[src/rtl/mem_array_arbiter.sv]
// Two-requester round-robin arbiter in front of a DEPTH x DATA_W register
// array, with a clear sequencer that zeroes the array and a wrapping count
// of granted accesses.
module mem_array_arbiter #(
  parameter int DATA_W = 8,
  parameter int ADDR_W = 4,
  parameter int DEPTH  = 16
) (
  input  logic              clk,
  input  logic              rst_n,
  input  logic              a_req,
  input  logic              a_we,
  input  logic [ADDR_W-1:0] a_addr,
  input  logic [DATA_W-1:0] a_wdata,
  output logic              a_gnt,
  output logic              a_rvalid,
  output logic [DATA_W-1:0] a_rdata,
  input  logic              b_req,
  input  logic              b_we,
  input  logic [ADDR_W-1:0] b_addr,
  input  logic [DATA_W-1:0] b_wdata,
  output logic              b_gnt,
  output logic              b_rvalid,
  output logic [DATA_W-1:0] b_rdata,
  input  logic              clr_start,
  output logic              busy,
  output logic              clr_done,
  output logic [7:0]        acc_cnt
);

  localparam logic [0:0] IDLE  = 1'b0;
  localparam logic [0:0] CLEAR = 1'b1;

  logic [0:0]        state;
  logic [ADDR_W-1:0] clr_idx;
  logic              last_gnt_b;
  logic [DATA_W-1:0] mem [DEPTH];

  assign busy = (state == CLEAR);

  // Grant: only in IDLE with no clear request; a tie goes to the requester
  // that was not granted last.
  always_comb begin
    a_gnt = 1'b0;
    b_gnt = 1'b0;
    if (state == IDLE && !clr_start) begin
      if (a_req && (!b_req || last_gnt_b)) begin
        a_gnt = 1'b1;
      end else if (b_req) begin
        b_gnt = 1'b1;
      end
    end
  end

  // Array storage: clear sweep writes, otherwise the granted write.
  always_ff @(posedge clk) begin
    if (state == CLEAR) begin
      mem[clr_idx] <= '0;
    end else if (a_gnt && a_we) begin
      mem[a_addr] <= a_wdata;
    end else if (b_gnt && b_we) begin
      mem[b_addr] <= b_wdata;
    end
  end

  // Clear sequencer FSM and done pulse.
  always_ff @(posedge clk or negedge rst_n) begin
    if (!rst_n) begin
      state    <= IDLE;
      clr_idx  <= '0;
      clr_done <= 1'b0;
    end else begin
      clr_done <= 1'b0;
      case (state)
        IDLE: begin
          if (clr_start) begin
            state   <= CLEAR;
            clr_idx <= '0;
          end
        end
        CLEAR: begin
          clr_idx <= clr_idx + ADDR_W'(1);
          if (clr_idx == ADDR_W'(DEPTH - 1)) begin
            state    <= IDLE;
            clr_done <= 1'b1;
          end
        end
        default: state <= IDLE;
      endcase
    end
  end

  // Round-robin history and granted-access counter.
  always_ff @(posedge clk or negedge rst_n) begin
    if (!rst_n) begin
      last_gnt_b <= 1'b1;
      acc_cnt    <= '0;
    end else if (a_gnt || b_gnt) begin
      last_gnt_b <= b_gnt;
      acc_cnt    <= acc_cnt + 8'd1;
    end
  end

  // Read ports: one-cycle rvalid pulse, rdata held until the next read.
  always_ff @(posedge clk or negedge rst_n) begin
    if (!rst_n) begin
      a_rvalid <= 1'b0;
      b_rvalid <= 1'b0;
      a_rdata  <= '0;
      b_rdata  <= '0;
    end else begin
      a_rvalid <= a_gnt && !a_we;
      b_rvalid <= b_gnt && !b_we;
      if (a_gnt && !a_we) a_rdata <= mem[a_addr];
      if (b_gnt && !b_we) b_rdata <= mem[b_addr];
    end
  end

endmodule

[config.mk]
export PLATFORM = ihp-sg13g2
export DESIGN_NAME = mem_array_arbiter
export DESIGN_NICKNAME = d
export VERILOG_FILES = /design/src/rtl/mem_array_arbiter.sv
export SDC_FILE = /design/constraint.sdc
export NUM_CORES = 1
export LEC_CHECK = 0
export BUFFER_PORTS_ARGS = -buffer_cell sg13g2_buf_4
export CAP_MARGIN = 15
export CORE_ASPECT_RATIO = 0.8
export CORE_MARGIN = 20
export CORE_UTILIZATION = 36
export DETAILED_ROUTE_END_ITERATION = 16
export GPL_ROUTABILITY_DRIVEN = 0
export PLACE_DENSITY_LB_ADDON = 0.25
export SYNTH_ARGS = -nofsm -noshare
export SYNTH_HDL_FRONTEND = slang
export SYNTH_SLANG_ARGS = --single-unit
[constraint.sdc]
create_clock -name clk -period 2.27 [get_ports clk]
set_input_delay 0.1135 -clock clk [delete_from_list [all_inputs] [get_ports clk]]
set_output_delay 0.1135 -clock clk [all_outputs]
set_load 0.01 [all_outputs]
==> impl_metrics.tcl, run 1 <==
set metrics [dict create \
    status "finished with violations" \
    failed_checks "max-fanout violations" \
    num_io_pins 61 \
    io_buffer_count 60 \
    first_pass_iters 4 \
    yosysWarningCount 1 \
    final.period_utilization_pct 93.2 \
    fin_skew_ps 6.20 \
    rsz0062_at_grt "false" \
    intPower_w 0.00704 \
    grt_pass1_vias 6002 \
    grt_pass1_wl_um 49000 \
    yosysSeqAreaShare_pct 50.6 \
    p_sw_w 0.00177 \
    path_max_fanout 8 \
    drv_fanout 1 \
    vias 5536 \
    synthFlopType "dfrbpq_1" \
    drv_slew 0 \
    ys_ff_latch 161 \
    period_needed_ps 2120 \
    hold_viol 0 \
    wl_um 33600 \
    power_w 0.00881 \
    grt_max_degree 17 \
    row_count 48 \
    drt-metal2-wl_um 17700 \
    mappedNetlistArea_sq_mm 0.0156 \
    antenna_found_initial 0 \
    seqPwrFrac_pct 48.9 \
    synth.avg_cell_area_sq_um 25.7 \
    holdCritPathClass "input port to register" \
    hpwlAfterDp_um 25500 \
    clk_latency_ps 370 \
    first_iter_violations 285 \
    clock-sinks 161 \
    ant_nets 0 \
    drive_gt1_share_pct 15.6 \
    clock_path_buffers 3 \
    num-nets-final 887 \
    cts_max_level 5 \
    crit_path_start_kind "register" \
    dpl_cell_area_sq_mm 0.0173 \
    synth_cell_types 28 \
    p_sw_share_pct 20.1 \
    endpoint_kind "register" \
    cellPowerDensity_mw_per_mm2 466 \
    maxUsedRoutingLayer "Metal5" \
    root_buffer "buf_8" \
    viasPerCell 6.47 \
    die_height_um 226 \
    combPwrFrac_pct 16.6 \
    relSlewSlack_pct 77.5 \
    fill_cells 2353 \
    yosys.area.top_type_share_pct 50.6 \
    setup_viol 0 \
    max_cap_violations 0 \
    worstPathRequired_ps 2510 \
    grt-ovfl-total 0 \
    grt_use_total_pct 7.23 \
    clkTransAtPathRegs_ps 30 \
    synth_cells 607 \
    die_area_sq_mm 0.0617 \
    clockPowerShare_pct 34.5 \
    irDropWorstVdd_mv 6.62 \
    arrival_ps 2360 \
    areaGrowthSynthToFinish_pct 21.2 \
    crit_type "register to register" \
    yosys-top-cells-area "dfrbpq_1, mux4_1, mux2_1, buf_1, buf_4" \
    p_leak_nw 1590 \
    fmax_mhz 473 \
    hold_slack_ps 33.2 \
    finish.utilization_pct 44.8 \
    cts_tree "done" \
    cts_buffers 49 \
    diodes 0 \
    tap_cells 0 \
    fin_area_sq_mm 0.0189 \
    worstMarginPinSlew_ps 564 \
    dr_wl_metal4_um 309 \
    wl_metal3_um 15500 \
    yosys.area.top_type "dfrbpq_1" \
    initial_core_util_pct 37.0 \
    setup_tns_ps 0 \
    coreArea_sq_mm 0.0422 \
    die_w_um 273 \
    drc_errors 0 \
    wl_per_cell_um 39.4 \
]
-- synthesized netlist by cell type, types with 3 or more instances --
cell type  count
nor2_2         3
buf_4         21
nor2_1         5
buf_1         47
a21oi_1        5
nor4_1         4
mux4_1        74
nor2b_1        3
buf_2          5
nand2_1       27
or4_1          4
or2_1          4
a221oi_1       4
inv_1         17
nand2b_1       9
mux2_1       147
and2_1         3
xnor2_1        5
nand3_1       11
dfrbpq_1     161
o21ai_1       27
xor2_1         3
nor4_2        10
-- worst max-delay path, cell delays in order (launching register included) --
cell and delay, ps:
dfrbpq_1 240, nor2_2 180, and4_1 330, buf_1 160, nor2b_1 150, nor2_2 100
buf_1 160, nor4_2 170, buf_1 280, mux2_1 220
-- path summary, 6_finish.rpt --
kind / start / endpoint / slack (ps) / cells past startpoint
min: clr_start / acc_cnt[0] / 30 / 4
min reg2reg: b_rdata[2] / b_rdata[2] / 280 / 2
min in group asynchronous: rst_n / acc_cnt[7] / 320 / 2
max: busy / mem[10][3] / 150 / 9
max in group asynchronous: rst_n / acc_cnt[0] / 1410 / 4
max reg2reg: busy / mem[10][3] / 150 / 9
-- registers in the layout, summed over array words and instances (netlist names) --
| register | count |
|---|---|
| a_rvalid | 1 |
| last_gnt_b | 1 |
| acc_cnt | 8 |
| mem | 128 |
| b_rvalid | 1 |
| a_rdata | 8 |
| clr_done | 1 |
| b_rdata | 8 |
| busy | 1 |
| clr_idx | 4 |
-- cells in the final DEF, fill, tap and decap left out, drive strengths merged --
master and instances:
inv 18, buf 190, o21ai 27, nor2b 3, nor2 8, and2 3
mux4 74, a221oi 4, xnor2 5, mux2 147, xor2 3, nand2 27
nand3 11, tiehi 128, nand2b 9, and4 2, and3 2, or4 4
a21oi 5, dlygate4sd3 4, or2 4, nor4 14, dfrbpq 161, a21o 2
-- power by group through the flow --
stage	Sequential [W]	Clock [W]	Combinational, W
global route	0.00433	0.00320	0.00155
detailed placement	0.00434	0	0.00143
finish	0.00431	0.00304	0.00146
CTS	0.00431	0.00306	0.00145
floorplan	0.00429	0	0.00112
global placement	0.00433	0	0.00141
-- per-stage QoR --
step	std cells	setup WS [ps]
finish	855	154
global route	855	1.16
CTS	851	82.6
detailed placement	797	95.2
global placement	797	150
floorplan	734	604
-- routing by layer --
| metal | global-route usage, % | up-vias |
|---|---|---|
| Metal1 | - | 2832 |
| Metal2 | 16.9 | 2643 |
| Metal3 | 12.4 | 56 |
| Metal4 | 0.0626 | 5 |
| Metal5 | 0 | - |
-- cell families after synthesis --
kind of cell	after synthesis	share of synthesized area [%]
muxes	221	35.2
DFF	161	50.6
buffers and inverters	91	5.18
and+or+nand+nor	87	5.84
AOI/OAI and AO/OA	38	2.40
xor gates and xnor gates	8	0.745
other	1	0.0466
-- timing repair --
item,4_1_cts,5_1_grt
resized for setup,0,2
hold buffers,4,0
setup buffers,0,4
endpoints found under the setup margin,0,20
endpoints found under the hold margin,5,0
-- final cells by class --
type	instances	area [sq um]	share of cell area, %
clock inverters	1	5.44	0.0288
inverters	17	92.5	0.490
flip-flops and latches	161	7890	41.7
tie cells	128	929	4.92
multi-input cells	354	6890	36.4
repair buffers	145	1590	8.43
clock buffers	49	1500	7.96
Power figures use the tool's default switching activity.
==> run 2: changes to the inputs <==
Settings changed: CORE_MARGIN 20 to 35.
==> run 2 against run 1 <==
  * First-iteration DRC count rose by 1.4%
  * Non-clock buffer count rose by 9
  * Largest power group unchanged
  * The run still ends with max-fanout violations unresolved
  * Cell count rose by 1.1%
==> impl_metrics.tcl, run 2 (synthesized netlist as in run 1, its figures left out) <==
set metrics [dict create \
    wl_um 34900 \
    cts_tree "done" \
    hpwlAfterDp_um 26000 \
    hold_viol 0 \
    cts_max_level 5 \
    grt_max_degree 17 \
    first_pass_iters 4 \
    die_w_um 303 \
    slowest_delay_ps 500 \
    grt-ovfl-total 0 \
    critPathSlowestCell "nor4_2" \
    die_area_sq_mm 0.0775 \
    antenna_found_initial 0 \
    cellPowerDensity_mw_per_mm2 466 \
    wl_per_cell_um 40.3 \
    grt_pass1_vias 6163 \
    setup_viol 0 \
    row_count 48 \
    num-nets-final 896 \
    cp_top_family "simple AND/OR/NAND/NOR gates" \
    fin_cells 864 \
    drv_slew 0 \
    drv_fanout 1 \
    arrival_ps 2360 \
    clock_path_buffers 3 \
    crit_type "register to register" \
    diodes 0 \
    setup_tns_ps 0 \
    die_height_um 256 \
    fill_cells 2339 \
    register_area_sq_mm 0.00789 \
    grt_use_total_pct 5.87 \
    tap_cells 0 \
    initial_core_util_pct 37.0 \
    drive_gt1_share_pct 16.3 \
    fmax_mhz 473 \
    grt_pass1_wl_um 50700 \
    worstPathRequired_ps 2520 \
    path_cells "or2_1, or4_1, a221oi_1, nor2_2, nor4_2, mux2_1" \
    failed_checks "max-fanout violations" \
    holdCritPathClass "input port to register" \
    status "finished with violations" \
    ant_nets 0 \
    power_w 0.00888 \
    io_buffer_count 60 \
    vias 5618 \
    clock-sinks 161 \
    drc_errors 0 \
    ctsResizeCount 0 \
    largest_register_ffs 128 \
    clkTransAtPathRegs_ps 30 \
    irDropWorstVdd_mv 10.5 \
    endpoint_kind "register" \
    worstMarginPinSlew_ps 546 \
    p_leak_nw 1580 \
    dp_slack_ps -9.93 \
    path_max_fanout 8 \
    period_needed_ps 2110 \
    regMostFlops "mem" \
    final.period_utilization_pct 93.0 \
    root_buffer "buf_8" \
    multiInputGateArea_sq_mm 0.00689 \
    cp_num_buf_inv 0 \
    final_common_cell "dfrbpq_1" \
    worst_slack_ps 158 \
    rsz0062_at_grt "false" \
    crit_path_start_kind "register" \
    first_iter_violations 289 \
    areaGrowthSynthToFinish_pct 22.3 \
    relSlewSlack_pct 78.2 \
    max_cap_violations 0 \
    cts_buffers 49 \
    hold_slack_ps 63.7 \
    num_io_pins 61 \
    mostFrequentLayoutCells "dfrbpq_1, mux2_1, tiehi" \
    place_inst 798 \
    viasPerCell 6.50 \
    clk_latency_ps 380 \
    coreArea_sq_mm 0.0422 \
    fin_skew_ps 13.4 \
]
==> run 2: cell types whose count changed in the layout (fill, tap and decap cells not counted) <==
cell           change
buf_1              -1
buf_2              +2
buf_4              +2
buf_8              +4
dlygate4sd3_1      +2
==> run 2: final timing paths <==
| path | slack (ps) | depth (start not counted) | startpoint | to |
|---|---|---|---|---|
| min in group asynchronous | 320 | 2 | rst_n | a_rdata[6] |
| worst min register to register | 290 | 1 | acc_cnt[7] | acc_cnt[7] |
| max in group asynchronous | 1430 | 4 | rst_n | acc_cnt[0] |
| worst max-delay path | 160 | 6 | busy | mem[6][7] |
| worst max register to register | 160 | 6 | busy | mem[6][7] |
| worst min-delay path | 60 | 3 | b_addr[3] | b_rdata[7] |
==> run 2: through the flow <==
stage / utilization (%) / area, sq um
after floorplan: - / 16500
after detailed placement: 41.1 / 17300
after global placement: 41.1 / 17300
final: 45.2 / 19100
after CTS: 45.1 / 19000
after global routing: 45.2 / 19100
==> run 2: final cells by class <==
| cell class | instances | area share, % |
|---|---|---|
| clock inverter | 1 | 0.0285 |
| sequential | 161 | 41.4 |
| inverter | 17 | 0.485 |
| multi-input combinational | 354 | 36.1 |
| tie | 128 | 4.87 |
| timing repair buffer | 154 | 9.23 |
| clock buffer | 49 | 7.89 |
==> run 2: layer usage <==
metal | routed length, um | share of wire (%) | global-route usage (%) | vias to the layer above
Metal1 | - | - | - | 2848
Metal2 | 17300 | 50 | 13.7 | 2660
Metal3 | 16300 | 47 | 9.91 | 110
Metal4 | 1300 | 3.7 | 0.300 | 0
Metal5 | 0 | 0 | 0 | -
==> run 2: what timing repair did <==
action | 4_1_cts | 5_1_grt
setup buffers | 7 | 3
pin swaps | 3 | 4
hold buffers | 6 | 0
hold endpoints to repair | 8 | 0
setup endpoints to repair | 18 | 23
==> run 2: power breakdown <==
part	internal [W]	total (W)	switching [W]
registers	0.00417	0.00431	0.000138
clock network	0.00209	0.00306	0.000966
logic	0.000814	0.00151	0.000695
total	0.00708	0.00888	0.00180
==> run 2: worst min-delay path, stage by stage <==
cell	delay, ps
buf_4	80
o21ai_1	130
o21ai_1	70
==> run 3: changes to the inputs <==
Settings changed: ABC_AREA from default to 1.
==> run 3 against run 2 <==
  * The flow still finishes with violations (max-fanout violations)
  * Sequential share of layout area decreased by 3.6 points
  * Register-to-register slack improved by 100 ps
  * Non-clock buffer count increased by 65
  * Routed wire length increased by 31%
  * Critical endpoint is now mem[14][1]
  * Largest power group unchanged
==> impl_metrics.tcl, run 3 <==
set metrics [dict create \
    drive_gt1_share_pct 10.3 \
    diodes 0 \
    failed_checks "max-fanout violations" \
    setup_tns_ps 0 \
    vias 9369 \
    root_buffer "buf_8" \
    rsz0062_at_grt "false" \
    wl_per_cell_um 29.2 \
    p_leak_nw 1750 \
    synth_cell_types 28 \
    wl_um 45800 \
    fin_area_sq_mm 0.0209 \
    power_w 0.0102 \
    grt_pass1_vias 9471 \
    first_iter_violations 513 \
    grt_use_total_pct 6.96 \
    yosysWarningCount 1 \
    grt_max_degree 17 \
    fill_cells 2985 \
    num-nets-final 1601 \
    ctsResizeCount 0 \
    die_height_um 267 \
    worstMarginPinSlew_ps 670 \
    regMostFlops "mem" \
    yosysMostFrequentCell "nand2_1" \
    final.period_utilization_pct 88.4 \
    yosys-top-cells-area "dfrbpq_1, nand2_1, nand3_1, o21ai_1, a21oi_1" \
    largest_register_ffs 128 \
    ys_ff_latch 161 \
    die_w_um 317 \
    drc_errors 0 \
    ant_nets 0 \
    crit_path_start_kind "register" \
    fin_skew_ps 9.02 \
    endpoint_kind "register" \
    max_cap_violations 0 \
    dr_wl_metal4_um 1260 \
    register_area_sq_mm 0.00789 \
    hpwlAfterDp_um 36100 \
    setup_viol 0 \
    irDropWorstVdd_mv 13.3 \
    grt-ovfl-total 0 \
    clkTransAtPathRegs_ps 30 \
    path_max_fanout 8 \
    mappedNetlistArea_sq_mm 0.0175 \
    cts_tree "done" \
    status "finished with violations" \
    row_count 51 \
    dpl_cell_area_sq_mm 0.0193 \
    arrival_ps 2260 \
    period_needed_ps 2010 \
    relSlewSlack_pct 73.3 \
    mostFrequentLayoutCells "nand2_1, nand3_1, dfrbpq_1" \
    areaGrowthSynthToFinish_pct 19.3 \
    fmax_mhz 498 \
    drv_fanout 1 \
    drv_slew 0 \
    die_area_sq_mm 0.0846 \
    yosys.area.top_type "dfrbpq_1" \
    drt-metal2-wl_um 21200 \
    cts_setup_buffers 0 \
    synth.avg_cell_area_sq_um 13.7 \
    coreArea_sq_mm 0.0475 \
    hold_viol 0 \
    final_common_cell "nand2_1" \
    synth_cells 1275 \
    num_io_pins 61 \
    io_buffer_count 60 \
    tap_cells 0 \
    crit_type "register to register" \
    holdCritPathClass "input port to register" \
    grt_pass1_wl_um 67300 \
    wl_metal3_um 23300 \
    worstPathRequired_ps 2520 \
    cts_max_level 5 \
    synthTopCellsByCount "nand2_1, nand3_1, dfrbpq_1" \
    yosys.area.top_type_share_pct 45.0 \
    cts_buffers 49 \
    cellPowerDensity_mw_per_mm2 487 \
    synthFlopType "dfrbpq_1" \
    viasPerCell 5.97 \
    clock_path_buffers 3 \
    multiInputGateArea_sq_mm 0.00780 \
    clk_latency_ps 370 \
    yosysSeqAreaShare_pct 45.0 \
    first_pass_iters 4 \
    clock-sinks 161 \
    initial_core_util_pct 36.9 \
    antenna_found_initial 0 \
]
## run 3: changes by cell type after synthesis, sizes merged, moves of 14 or more
cell   change
mux2     -147
nand2    +295
nand3    +222
inv       +90
nor4      -14
a21oi    +124
mux4      -74
buf       +28
o21ai    +120
## run 3: timing repair
action / in CTS / in global routing
hold buffers: 4 / 0
endpoints found under the hold margin: 12 / 0
setup endpoints to repair: 0 / 0
## run 3: final cells by class
class                      instances  area share (%)
sequential                       161            37.7
multi-input combinational        904            37.3
clock buffer                      49            7.20
clock inverter                     1          0.0261
tie                              128            4.45
inverter                         107            2.81
timing repair buffer             219            10.4
## run 3: cell families after synthesis
| kind of cell | synth area share, % |
|---|---|
| xor+xnor | 0.580 |
| flops | 45.0 |
| buf+inv | 10.4 |
| compound gates | 15.0 |
| simple gates | 28.9 |
| other cells | 0.0414 |
## run 3: stage by stage
step	util (%)	setup WS [ps]	hold slack [ps]	cells
CTS	44.0	254	10.8	1569
global route	44.0	93.3	34.0	1569
detailed placement	40.7	293	272	1515
global placement	40.7	389	271	1515
floorplan	-	896	211	1402
finish	44.0	263	44.8	1569
## run 3: final timing paths
| kind | startpoint | to | slack, ps | depth (start not counted) |
|---|---|---|---|---|
| hold reg to reg | acc_cnt[7] | acc_cnt[7] | 270 | 1 |
| setup reg to reg | busy | mem[14][1] | 260 | 12 |
| setup / recovery | busy | mem[14][1] | 260 | 12 |
| hold / removal | a_addr[3] | a_rdata[6] | 40 | 4 |
| max in group asynchronous | rst_n | b_rdata[1] | 1440 | 4 |
| min in group asynchronous | rst_n | acc_cnt[4] | 300 | 2 |
## run 3: routing by layer
layer	vias to the layer above	part of all wire [%]	GRT usage, %
Metal2	4325	46	14.9
Metal4	4	2.7	0
Metal3	222	51	13.0
Metal1	4818	-	-
Metal5	-	0.072	0
## run 3: where the power goes
part	switching [W]	internal [W]
Sequential	0.000234	0.00451
Clock	0.000981	0.00209
Combinational	0.00153	0.000836
Total	0.00275	0.00744
## run 3: worst max-delay path, cell delays in order (launching register included)
cell and delay, ps:
dfrbpq_1 240, nor2_2 150, nand2_2 90, inv_1 90, nand2_2 70, nor2b_2 120
nand2_1 90, nor2b_1 100, nor2_1 390, buf_2 250, nand2_2 160, nand2_1 80
nand2_1 50
